**src/rtl/if_fetch_pkg.sv**
```systemverilog
// Shared widths, reset constants, decode payload type and PC helpers for the fetch stage.
package if_fetch_pkg;

  localparam int unsigned REG_BUS  = 64;
  localparam int unsigned INST_BUS = 32;

  localparam logic [REG_BUS-1:0]  RESET_PC_DEFAULT = 64'h0000_0000_8000_0000;
  localparam logic [INST_BUS-1:0] NOP_INST_DEFAULT = 32'h0000_0013;

  // Payload held for decode while an instruction is presented
  typedef struct packed {
    logic [REG_BUS-1:0]  pc;
    logic [INST_BUS-1:0] inst;
    logic                misalign;
  } fetch_out_t;

  // Sequential successor, wraps modulo 2^64
  function automatic logic [REG_BUS-1:0] pc_plus4(input logic [REG_BUS-1:0] pc);
    return pc + REG_BUS'(4);
  endfunction

  // Instructions must be word aligned
  function automatic logic pc_misaligned(input logic [1:0] pc_lo);
    return pc_lo != 2'b00;
  endfunction

endpackage

```
**src/rtl/if_fetch.sv**
```systemverilog
// Instruction-fetch stage: owns the fetch PC, issues one imem read at a time
// and presents {pc, inst} to decode over a valid/ready handshake.
module if_fetch
  import if_fetch_pkg::*;
#(
  parameter logic [REG_BUS-1:0]  RESET_PC = RESET_PC_DEFAULT,
  parameter logic [INST_BUS-1:0] NOP_INST = NOP_INST_DEFAULT
) (
  input  logic                clock,
  input  logic                reset,
  input  logic                redirect_valid,
  input  logic [REG_BUS-1:0]  redirect_pc,
  output logic                imem_req_valid,
  input  logic                imem_req_ready,
  output logic [REG_BUS-1:0]  imem_req_addr,
  input  logic                imem_resp_valid,
  input  logic [INST_BUS-1:0] imem_resp_data,
  output logic                if_valid,
  input  logic                if_ready,
  output logic [REG_BUS-1:0]  if_pc,
  output logic [INST_BUS-1:0] if_inst,
  output logic                if_misalign
);

  localparam logic [1:0] S_REQ  = 2'd0;
  localparam logic [1:0] S_WAIT = 2'd1;
  localparam logic [1:0] S_DROP = 2'd2;
  localparam logic [1:0] S_OUT  = 2'd3;

  logic [1:0]         state_q, state_d;
  logic [REG_BUS-1:0] pc_q, pc_d;
  fetch_out_t         out_q, out_d;
  logic               req_c;
  logic               req_fire_c;

  // Request is only legal from S_REQ with an aligned PC
  assign req_c      = (state_q == S_REQ) && !pc_misaligned(pc_q[1:0]);
  assign req_fire_c = req_c && imem_req_ready;

  // State, PC and presented-payload registers
  always_ff @(posedge clock or negedge reset) begin
    if (!reset) begin
      state_q        <= S_REQ;
      pc_q           <= RESET_PC;
      out_q.pc       <= RESET_PC;
      out_q.inst     <= NOP_INST;
      out_q.misalign <= 1'b0;
    end else begin
      state_q <= state_d;
      pc_q    <= pc_d;
      out_q   <= out_d;
    end
  end

  // Next state; redirect wins in every state and retires any in-flight read as stale
  always_comb begin
    state_d = state_q;
    pc_d    = pc_q;
    out_d   = out_q;
    case (state_q)
      S_REQ: begin
        if (redirect_valid) begin
          pc_d    = redirect_pc;
          state_d = req_fire_c ? S_DROP : S_REQ;
        end else if (pc_misaligned(pc_q[1:0])) begin
          out_d.pc       = pc_q;
          out_d.inst     = NOP_INST;
          out_d.misalign = 1'b1;
          state_d        = S_OUT;
        end else if (req_fire_c) begin
          state_d = S_WAIT;
        end
      end
      S_WAIT: begin
        if (redirect_valid) begin
          pc_d    = redirect_pc;
          state_d = imem_resp_valid ? S_REQ : S_DROP;
        end else if (imem_resp_valid) begin
          out_d.pc       = pc_q;
          out_d.inst     = imem_resp_data;
          out_d.misalign = 1'b0;
          state_d        = S_OUT;
        end
      end
      S_DROP: begin
        // A redirect here only retargets; the stale response still retires the drop
        if (redirect_valid) begin
          pc_d = redirect_pc;
        end
        if (imem_resp_valid) begin
          state_d = S_REQ;
        end
      end
      S_OUT: begin
        if (redirect_valid) begin
          pc_d    = redirect_pc;
          state_d = S_REQ;
        end else if (if_ready) begin
          pc_d    = pc_plus4(pc_q);
          state_d = S_REQ;
        end
      end
      default: state_d = S_REQ;
    endcase
  end

  // Outputs decode registered state only; nothing from if_ready/redirect reaches if_valid
  always_comb begin
    imem_req_valid = reset && req_c;
    imem_req_addr  = pc_q;
    if_valid       = (state_q == S_OUT);
    if_pc          = out_q.pc;
    if_inst        = NOP_INST;
    if_misalign    = 1'b0;
    if (state_q == S_OUT) begin
      if_inst     = out_q.inst;
      if_misalign = out_q.misalign;
    end
  end

  // A response is only expected while a read is outstanding
  resp_in_window: assert property (@(posedge clock) disable iff (!reset)
    imem_resp_valid |-> (state_q == S_WAIT || state_q == S_DROP));

endmodule

```
**config.mk**
```make
export PLATFORM = asap7
export DESIGN_NAME = if_fetch
export DESIGN_NICKNAME = d
export VERILOG_FILES = /design/src/rtl/if_fetch_pkg.sv /design/src/rtl/if_fetch.sv
export SDC_FILE = /design/constraint.sdc
export NUM_CORES = 1
export LEC_CHECK = 0
export BUFFER_PORTS_ARGS = -buffer_cell BUFx4_ASAP7_75t_R
export CAP_MARGIN = 30
export CORE_UTILIZATION = 38
export CORNER = TC
export CTS_CLUSTER_DIAMETER = 15
export DETAILED_ROUTE_END_ITERATION = 6
export GPL_TIMING_DRIVEN = 1
export PLACE_DENSITY_LB_ADDON = 0.3
export SYNTH_ARGS = -nofsm -noshare
export SYNTH_HDL_FRONTEND = slang
export SYNTH_SLANG_ARGS = --single-unit
```
**constraint.sdc**
```tcl
# times in ps, capacitances in fF
create_clock -name clock -period 300 [get_ports clock]
set_input_delay 60 -clock clock [delete_from_list [all_inputs] [get_ports clock]]
set_output_delay 60 -clock clock [all_outputs]
set_load 5 [all_outputs]
```
==> results of run 1 <==
## metal layers
metal  part of all wire  wire, microns  track usage  vias to the layer above
M1                    -              -            -                     4458
M2                 0.38           1540        0.249                     6703
M3                 0.46           1880        0.197                      901
M4                 0.12            504       0.0391                      155
M5                0.043            178       0.0345                        2
M6              0.00049              2            0                        0
M7                    0              0            0                        -
## tightest hold or removal path: cells and delay by family
kind	cells	cell delay, ps
buffers and inverters	3	63
## final cells by class
type                            count  area [sq um]
Timing Repair Buffer              481          51.4
Clock buffer                       25          4.58
Tap cell                          144          4.20
Inverter                          177          8.25
Clock inverter                      6         0.496
Fill cell                        1934           177
Sequential cell                   163          61.8
Tie cell                          163          7.13
Multi-Input combinational cell    601          64.1
## kinds of logic after synthesis
| family | after synthesis | share of synthesized area |
|---|---|---|
| AOI/OAI and AO/OA | 220 | 0.171 |
| other | 1 | 0.000302 |
| buffers and inverters | 367 | 0.150 |
| DFF | 163 | 0.426 |
| xor gates and xnor gates | 6 | 0.00664 |
| and+or+nand+nor | 374 | 0.246 |
## sequential cells by signal (all words and copies together) (netlist names)
register / count
if_pc: 64
state_q: 2
imem_req_addr: 64
out_q: 33
## cells in the mapped netlist (all sizes together)
cell type    n  area share
NOR3         8      0.0089
AOI221       1      0.0014
AND2        44       0.027
OR4         66       0.046
OA222        2      0.0024
OA211       32       0.026
AND3        42       0.025
AO21        51       0.031
OR5         29       0.023
XNOR2        6      0.0066
OA21        74       0.052
AOI211       2      0.0024
OAI22        9      0.0091
NAND2       75       0.045
AOI22        5      0.0050
TIEHI        1     0.00030
OA221        5      0.0080
OAI21        8      0.0064
NAND3        6      0.0066
AO22         2      0.0018
DFFASRHQN  163        0.43
OR3         51       0.031
BUF        190       0.097
OA22        11       0.011
OR2         36       0.022
INV        177       0.053
AO221        1      0.0010
AOI21       12      0.0097
NOR2        16      0.0097
AO32         5      0.0040
AND4         1     0.00070
## stage by stage
stage | hold slack (ps) | instance area (sq um) | util | setup slack, ps | power (mW)
floorplan | 33.3 | 152 | - | -33.7 | 2.19
global placement | 59.2 | 183 | 0.484 | -19.8 | 2.55
detailed placement | 59.2 | 183 | 0.484 | -24.1 | 2.55
CTS | 0.459 | 198 | 0.521 | -35.8 | 3.21
global route | 0.321 | 202 | 0.533 | -48.1 | 3.38
finish | 5.77 | 202 | 0.533 | -35.3 | 3.28
## final timing paths
path                                         from                end  slack [ps]
worst min register to register           out_q[5]           out_q[5]          60
worst max-delay path                   state_q[1]        if_inst[16]         -35
max in group asynchronous                   reset           out_q[2]         152
worst min-delay path                        reset          if_pc[52]           6
min in group clock                redirect_pc[35]  imem_req_addr[35]           7
worst max register to register  imem_req_addr[13]  imem_req_addr[53]         -26
## repair_timing
item                                    CTS  global route
cloned                                    8             4
endpoints found under the hold margin    15             2
pin swaps                                60            44
hold buffers                             12             2
endpoints found under the setup margin   94           166
setup buffers                            30            21
gates resized for setup                 154            75
## where the power goes
| group | switching [mW] | internal [mW] |
|---|---|---|
| registers | 0.144 | 0.892 |
| clock network | 0.252 | 0.318 |
| logic | 0.865 | 0.807 |
| total | 1.26 | 2.02 |
==> metrics.md, run 1 <==
| Metric | Value |
|---|---|
| Leakage | `183 nW` |
| Buffers on Ports | `264` |
| Vias per cell | `6.94` |
| Failing checks | `setup timing` |
| Initial Utilization | `0.382` |
| Final worst setup slack | `-35.3 ps` |
| IO Count | `265` |
| Delay-heaviest family, CP | `buffers and inverters` |
| Setup crit start kind | `flop` |
| Max IR drop VDD | `4430 uV` |
| Final Hold Viols | `0` |
| Final TNS setup | `-1596 ps` |
| Max Cap Violations | `0` |
| Clock Latency Late Sink | `88 ps` |
| CP cell instances | `OR2x2 > INVx5 > BUFx12f > AND2x4 > BUFx6f` |
| GPL Wtd Cong | `0.589` |
| Max incr delay on CP | `61 ps` |
| Setup crit end kind | `output port` |
| Site Rows | `72` |
| Diode count | `0` |
| Max-slew headroom | `0.168` |
| Hpwl dp | `3000 microns` |
| Placed insts | `1657` |
| Fin. max-slew vios | `0` |
| Hold WC Path Type | `in -> async` |
| CP max-delay cell | `DFFASRHQNx1` |
| Buf/Inv on CP | `3` |
| CP Depth | `5` |
| CTS clk-pin slew, worst paths | `17 ps` |
| Worst Path Arrival | `275 ps` |
| Final Non-Filler Cells | `1760` |
| Seq/Total Area, Yosys | `0.426` |
| Number of setup violations in the final report | `87` |
| Starting DRT DRC Count | `257` |
| Die area | `463 sq um` |
| Number of global-route vias before repair | `11.0k` |
| Slew @ Worst Pin | `266 ps` |
| Reg2Reg Depth | `7` |
| Clock sink count | `163` |
| Proportion of layout cells with a drive suffix above 1 | `0.477` |
| Final nets | `1706` |
| Shortest period the worst path allows | `335 ps` |
| RSZ-0062 raised after global routing | `yes` |
| Maximum level of the CTS H-tree | `4` |
| Fin Clk Skew | `6.23 ps` |
| Die Wd | `21.5 microns` |
| Core area | `379 sq um` |
| Synthesis Warnings | `1` |
| Unique masters post-synth | `35` |
| Final wirelength | `4100 microns` |
| Vias post-DR | `12.2k` |
| Mapped Avg Cell Area | `0.128 sq um` |
| Mapped Cells | `1131` |
| Critical path type | `reg -> out` |
| TritonCTS clock tree | `built` |
| Flops & latches, synth | `163` |
| Most frequent cells in the layout | `204 x BUFx4, 163 x DFFASRHQNx1, 163 x TIEHIx1` |
| CP max FO | `8` |
| Buffers from clock root to sink, at most | `2` |
| Final Cycle Share | `1.12` |
| Largest net degree at the start of global routing | `84` |
| Grt total ovfl | `0` |
| TritonCTS buffer count | `17` |
| Overall fraction of global-route tracks in use | `0.105` |
| Clock root buffer | `BUFx4` |
| DRC viols | `0` |
| Status | `finished, violations left` |
| Avg WL per Cell | `2.33 microns` |
| Pre-antenna DRT Iters | `4` |
| Die Height | `21.5 microns` |
| Commonest non-fill, non-tap cell in the layout | `BUFx4` |
| Netlist Area Pre-Place | `145 sq um` |
| Post-route ant nets | `0` |
| Global-route wire length before repair | `6080 microns` |
| Max Freq | `2980 MHz` |
| Critical Path RT | `240 ps` |
| Area Growth Syn to Fin | `39.4%` |
| Pwr Density | `16200 nW/um^2` |
Power figures use the tool's default switching activity.
==> inputs of run 2 (changes only) <==
Settings changed: MAX_ROUTING_LAYER set to M5.
==> run 2 against run 1 <==
Net effect: the flow still finishes with violations (setup timing); via count grew 0.29%; clock power hardly changed; setup slack gained 1.9 ps; clock skew fell by 0.47 ps; core utilization rose by 1.0 points; count of clock-buffer cells in the layout is the same; worst hold slack improved by 3.2 ps; power rose by 2.9%; largest power group unchanged.
==> metrics.md, run 2 (synthesis gave the netlist of run 1 again) <==
| Metric | Value |
|---|---|
| Fin Clk Skew | `5.75 ps (was 6.23 ps)` |
| Grt total ovfl | `0 (unchanged)` |
| Max-slew headroom | `0.133 (was 0.168)` |
| Pwr Density | `16400 nW/um^2 (was 16200 nW/um^2)` |
| Final wirelength | `4190 microns (was 4100 microns)` |
| Psw | `1.29 mW (was 1.26 mW)` |
| Setup crit start kind | `flop (unchanged)` |
| Final worst setup slack | `-33.4 ps (was -35.3 ps)` |
| Maximum level of the CTS H-tree | `4 (unchanged)` |
| Final Util | `0.543 (was 0.533)` |
| Design area | `206 sq um (was 202 sq um)` |
| Initial Utilization | `0.382 (unchanged)` |
| CP startpoint | `state_q[0] (was state_q[1])` |
| Shortest period the worst path allows | `333 ps (was 335 ps)` |
| Status | `finished, violations left (unchanged)` |
| Largest net degree at the start of global routing | `84 (unchanged)` |
| Worst Path Arrival | `273 ps (was 275 ps)` |
| RSZ-0062 raised after global routing | `yes (unchanged)` |
| Register-to-register setup slack | `-26 ps (about the same)` |
| Hold WC Path Type | `in -> reg (was in -> async)` |
| Final Cycle Share | `1.11 (was 1.12)` |
| Post-route ant nets | `0 (unchanged)` |
| Proportion of layout cells with a drive suffix above 1 | `0.485 (was 0.477)` |
| Sequential power share | `0.309 (was 0.316)` |
| Reg2Reg Depth | `9 (was 7)` |
| Max IR drop VDD | `4530 uV (was 4430 uV)` |
| Starting DRT DRC Count | `251 (was 257)` |
| CTS clk-pin slew, worst paths | `16 ps (was 17 ps)` |
| Buffers on Ports | `264 (unchanged)` |
| DRC viols | `0 (unchanged)` |
| TritonCTS clock tree | `built (unchanged)` |
| Cell Area, Placed | `183 sq um (about the same)` |
| Total power | `3.37 mW (was 3.28 mW)` |
| Slew @ Worst Pin | `277 ps (was 266 ps)` |
| Commonest non-fill, non-tap cell in the layout | `BUFx4 (unchanged)` |
| Failing checks | `setup timing (unchanged)` |
| Final nets | `1722 (was 1706)` |
| Setup crit end kind | `output port (unchanged)` |
| Critical Path RT | `240 ps (about the same)` |
| Max Cap Violations | `0 (unchanged)` |
| Fin. max-slew vios | `0 (unchanged)` |
| Internal power | `2.08 mW (was 2.02 mW)` |
| Hpwl dp | `3010 microns (was 3000 microns)` |
| Number of global-route vias before repair | `10.9k (was 11.0k)` |
| Vias per cell | `6.90 (was 6.94)` |
| Clock Latency Late Sink | `88 ps (about the same)` |
| Combinational fraction of design power | `0.523 (was 0.510)` |
| Die Wd | `21.5 microns (unchanged)` |
| RR Startpoint | `state_q[0] (was imem_req_addr[13])` |
| TritonCTS buffer count | `17 (unchanged)` |
| Reg2reg end | `imem_req_addr[14] (was imem_req_addr[53])` |
| Diode count | `0 (unchanged)` |
| Clock share of power | `0.169 (was 0.174)` |
| Clock root buffer | `BUFx4 (unchanged)` |
| Site Rows | `72 (unchanged)` |
| GPL Wtd Cong | `0.654 (was 0.589)` |
| Global-route wire length before repair | `6040 microns (was 6080 microns)` |
| Core area | `379 sq um (unchanged)` |
| Number of setup violations in the final report | `93 (was 87)` |
| Pre-antenna DRT Iters | `4 (unchanged)` |
| Die Height | `21.5 microns (unchanged)` |
| Overall fraction of global-route tracks in use | `0.137 (was 0.105)` |
| Vias post-DR | `12.3k (was 12.2k)` |
| Clock sink count | `163 (unchanged)` |
| Buffers from clock root to sink, at most | `2 (unchanged)` |
| Area Growth Syn to Fin | `42.1% (was 39.4%)` |
| Most frequent cells in the layout | `204 x BUFx4, 163 x DFFASRHQNx1, 163 x TIEHIx1 (unchanged)` |
| Die area | `463 sq um (unchanged)` |
| IO Count | `265 (unchanged)` |
| Final Hold Viols | `0 (unchanged)` |
| Leakage | `191 nW (was 183 nW)` |
| Setup crit end | `if_inst[20] (was if_inst[16])` |
| Avg WL per Cell | `2.36 microns (was 2.33 microns)` |
| Critical path type | `reg -> out (unchanged)` |
| CP max FO | `8 (unchanged)` |
| Max Freq | `3000 MHz (was 2980 MHz)` |
| Switching share of power | `0.382 (was 0.384)` |
run 2: critical path, cell delays in order (launching register included):
cell	delay (ps)
DFFASRHQNx1	61
OR2x2	36
INVx5	21
BUFx6f	26
AND2x4	20
BUFx6f	18
run 2: timing repair:
| action | CTS | global route |
|---|---|---|
| hold endpoints to repair | 16 | 8 |
| pin swaps | 43 | 46 |
| hold buffers | 13 | 4 |
| gates cloned | 7 | 10 |
| endpoints found under the setup margin | 96 | 181 |
| setup buffers | 35 | 23 |
| gates resized for setup | 153 | 131 |
run 2: per-layer routing:
| layer | global-route usage | wire [microns] | share of wire | up-vias |
|---|---|---|---|---|
| M1 | - | - | - | 4493 |
| M2 | 0.253 | 1590 | 0.38 | 6722 |
| M3 | 0.197 | 1910 | 0.46 | 873 |
| M4 | 0.0322 | 497 | 0.12 | 166 |
| M5 | 0.0358 | 190 | 0.045 | 0 |
| M6 | - | 0 | 0 | 0 |
| M7 | - | 0 | 0 | - |
run 2: stage by stage:
step	setup TNS [ps]	cells	setup WS (ps)	hold slack, ps
6_report	-1801	1776	-33.4	8.98
5_1_grt	-2761	1776	-46.1	1.77
4_1_cts	-1681	1741	-36.8	1.24
3_5_place_dp	-551	1655	-25.5	59.3
3_3_place_gp	-377	1655	-20.6	59.4
2_1_floorplan	-567	1293	-33.7	33.3
run 2: layout make-up:
type                       instances  area, sq um
sequential                       163         61.8
multi-input combinational        602         64.6
timing repair buffer             496         54.8
tie                              163         7.13
clock inverter                     6        0.496
inverter                         177         8.31
fill                            1958          173
tap                              144         4.20
clock buffer                      25         4.58
run 2: how the worst min path moves through the flow:
stage / cells past startpoint / slack (ps) / to / start
after floorplan: 0 / 33 / if_pc[31] / reset
after detailed placement: 1 / 59 / if_pc[52] / reset
final: 3 / 9 / imem_req_addr[59] / redirect_pc[59]
after CTS: 3 / 1 / imem_req_addr[28] / redirect_pc[28]
after global routing: 2 / 2 / imem_req_addr[34] / redirect_pc[34]
after global placement: 1 / 59 / if_pc[52] / reset
run 2: power groups by stage:
stage          Clock (mW)  Sequential, mW  Combinational, mW
2_1_floorplan           0            1.04               1.15
3_3_place_gp            0            1.04               1.51
3_5_place_dp            0            1.04               1.51
4_1_cts             0.576            1.03               1.62
5_1_grt             0.596            1.05               1.83
6_report            0.569            1.04               1.76
==> inputs of run 3 (changes only) <==
Settings changed: CELL_PAD_IN_SITES_DETAIL_PLACEMENT set to 2, CELL_PAD_IN_SITES_GLOBAL_PLACEMENT set to 2, CORE_UTILIZATION 38 to 32.
==> run 3 against run 2 <==
Net effect: the flow still finishes with violations (setup timing); flip-flop and latch count unchanged; critical path type unchanged; power is 1.7% higher; core utilization down 7.4 points; design area increased by 1.8%; largest power group unchanged; non-clock buffer count grew 37; register-to-register slack barely moved; worst hold slack got worse by 1.9 ps; combinational power grew 4%.
==> metrics.md, run 3 (synthesis gave the netlist of run 1 again) <==
| Metric | Value |
|---|---|
| Status | `finished, violations left (unchanged)` |
| Failing checks | `setup timing (unchanged)` |
| CP max-delay cell | `DFFASRHQNx1 (unchanged)` |
| Avg WL per Cell | `2.77 microns (was 2.36 microns)` |
| Final wirelength | `5060 microns (was 4190 microns)` |
| Die Wd | `23.3 microns (was 21.5 microns)` |
| Cell Area, Placed | `185 sq um (was 183 sq um)` |
| Leakage | `196 nW (was 191 nW)` |
| Number of global-route vias before repair | `11.9k (was 10.9k)` |
| Die area | `542 sq um (was 463 sq um)` |
| Max-slew headroom | `0.454 (was 0.133)` |
| Shortest period the worst path allows | `341 ps (was 333 ps)` |
| Area Growth Syn to Fin | `44.7% (was 42.1%)` |
| Post-route ant nets | `0 (unchanged)` |
| Vias per cell | `6.96 (was 6.90)` |
| Max IR drop VDD | `5420 uV (was 4530 uV)` |
| M2 usage | `0.247 (was 0.253)` |
| Final worst setup slack | `-40.7 ps (was -33.4 ps)` |
| Clock root buffer | `BUFx4 (unchanged)` |
| Grt M4 use | `0.0292 (was 0.0322)` |
| GPL Wtd Cong | `0.617 (was 0.654)` |
| Fin Clk Skew | `6.03 ps (was 5.75 ps)` |
| Clock Latency Late Sink | `90 ps (was 88 ps)` |
| Clock sink count | `163 (unchanged)` |
| Final nets | `1758 (was 1722)` |
| DRC viols | `0 (unchanged)` |
| CP cell instances | `OR2x2 > INVx5 > BUFx12f > AND2x4 > BUFx6f (was OR2x2 > INVx5 > BUFx6f > AND2x4 > BUFx6f)` |
| Final Cycle Share | `1.14 (was 1.11)` |
| Hpwl dp | `3550 microns (was 3010 microns)` |
| Global Route M3 Usage | `0.216 (was 0.197)` |
| Buffers from clock root to sink, at most | `2 (unchanged)` |
| Max incr delay on CP | `62 ps (was 61 ps)` |
| Critical Path RT | `240 ps (about the same)` |
| Hold WC Path Type | `in -> reg (unchanged)` |
| Final Hold Viols | `0 (unchanged)` |
| Overall fraction of global-route tracks in use | `0.139 (was 0.137)` |
| CP max FO | `8 (unchanged)` |
| Diode count | `0 (unchanged)` |
| Critical path type | `reg -> out (unchanged)` |
| Placed insts | `1681 (was 1655)` |
| CTS clk-pin slew, worst paths | `18 ps (was 16 ps)` |
| TritonCTS clock tree | `built (unchanged)` |
| Fin. max-slew vios | `0 (unchanged)` |
| Hold_sp | `redirect_pc[59] (unchanged)` |
| Core area | `447 sq um (was 379 sq um)` |
| Starting DRT DRC Count | `199 (was 251)` |
| Setup crit start kind | `flop (unchanged)` |
| Pwr Density | `16400 nW/um^2 (about the same)` |
| Gr busiest metal | `M2 (unchanged)` |
| RR Startpoint | `state_q[1] (was state_q[0])` |
| Most frequent cells in the layout | `193 x BUFx4, 185 x BUFx3, 163 x DFFASRHQNx1, 163 x TIEHIx1, 141 x INVx1 (was 204 x BUFx4, 163 x DFFASRHQNx1, 163 x TIEHIx1)` |
| CP startpoint | `state_q[1] (was state_q[0])` |
| M4 wire length | `422 microns (was 497 microns)` |
| Pre-antenna DRT Iters | `4 (unchanged)` |
| TritonCTS buffer count | `17 (unchanged)` |
| Post-placement setup slack | `-29.1 ps (was -25.5 ps)` |
| Design area | `210 sq um (was 206 sq um)` |
| Worst Path Arrival | `281 ps (was 273 ps)` |
| Fill cell count | `2853 (was 1958)` |
| Commonest non-fill, non-tap cell in the layout | `BUFx4 (unchanged)` |
| Final Non-Filler Cells | `1825 (was 1776)` |
| Number of setup violations in the final report | `136 (was 93)` |
| M2 wire length | `1990 microns (was 1590 microns)` |
| Initial Utilization | `0.324 (was 0.382)` |
| Vias post-DR | `12.7k (was 12.3k)` |
| Buffers on Ports | `264 (unchanged)` |
| Slew @ Worst Pin | `175 ps (was 277 ps)` |
| Max Freq | `2930 MHz (was 3000 MHz)` |
| Maximum level of the CTS H-tree | `4 (unchanged)` |
| Site Rows | `78 (was 72)` |
| Max Cap Violations | `0 (unchanged)` |
| Die Height | `23.3 microns (was 21.5 microns)` |
| Grt total ovfl | `0 (unchanged)` |
| Global-route wire length before repair | `7070 microns (was 6040 microns)` |
| Proportion of layout cells with a drive suffix above 1 | `0.503 (was 0.485)` |
| Setup crit end kind | `output port (unchanged)` |
| RSZ-0062 raised after global routing | `yes (unchanged)` |
| IO Count | `265 (unchanged)` |
| Largest net degree at the start of global routing | `62 (was 84)` |
| M3 WL | `2460 microns (was 1910 microns)` |
-- run 3: worst max-delay path, delay by kind of cell (launching register included) --
kind / cells / cell delay, ps
buffers and inverters: 3 / 66
flip-flops: 1 / 62
AND/OR/NAND/NOR: 2 / 56
-- run 3: cell type report --
cell class,count,area [sq um],share of cell area
flip-flops and latches,163,61.8,0.295
tie cells,163,7.13,0.0340
multi-input cells,601,64.2,0.306
clock inverters,11,0.919,0.00438
repair buffers,533,58.6,0.280
inverters,177,8.47,0.0404
well taps,156,4.55,0.0217
clock buffers,21,4.02,0.0192
-- run 3: through the flow --
step	power [mW]	TNS, ps	utilization	hold WS (ps)
finish	3.43	-2439	0.469	7.10
floorplan	2.19	-567	-	33.3
detailed placement	2.58	-481	0.413	60.4
global route	3.54	-3776	0.469	-0.649
CTS	3.24	-2015	0.445	0.0304
global placement	2.57	-313	0.413	59.8
-- run 3: final timing paths --
kind                                      to  slack, ps  depth (start not counted)
max in group asynchronous           out_q[1]        203                          3
setup / recovery                 if_inst[26]        -41                          5
hold reg to reg                     out_q[2]         60                          1
hold / removal             imem_req_addr[59]          7                          3
setup reg to reg           imem_req_addr[14]        -28                          9
min in group asynchronous          if_pc[20]         18                          3
-- run 3: per-layer routing --
| metal | share of wire | up-vias |
|---|---|---|
| M7 | 0 | - |
| M6 | 0 | 0 |
| M5 | 0.037 | 0 |
| M4 | 0.083 | 166 |
| M3 | 0.49 | 731 |
| M2 | 0.39 | 7249 |
| M1 | - | 4564 |
-- run 3: power breakdown --
| part | total [mW] | switching, mW | leakage, nW | internal [mW] |
|---|---|---|---|---|
| combinational | 1.83 | 0.920 | 159 | 0.907 |
| clock | 0.560 | 0.268 | 7.00 | 0.292 |
| sequential | 1.04 | 0.152 | 29.6 | 0.891 |
| total | 3.43 | 1.34 | 196 | 2.09 |
-- run 3: timing repair --
action,in CTS,in global routing
setup endpoints to repair,112,185
resized for setup,164,157
gates cloned,8,14
setup buffers,36,41
hold buffers,11,5
pin swaps,52,69
hold endpoints to repair,31,5
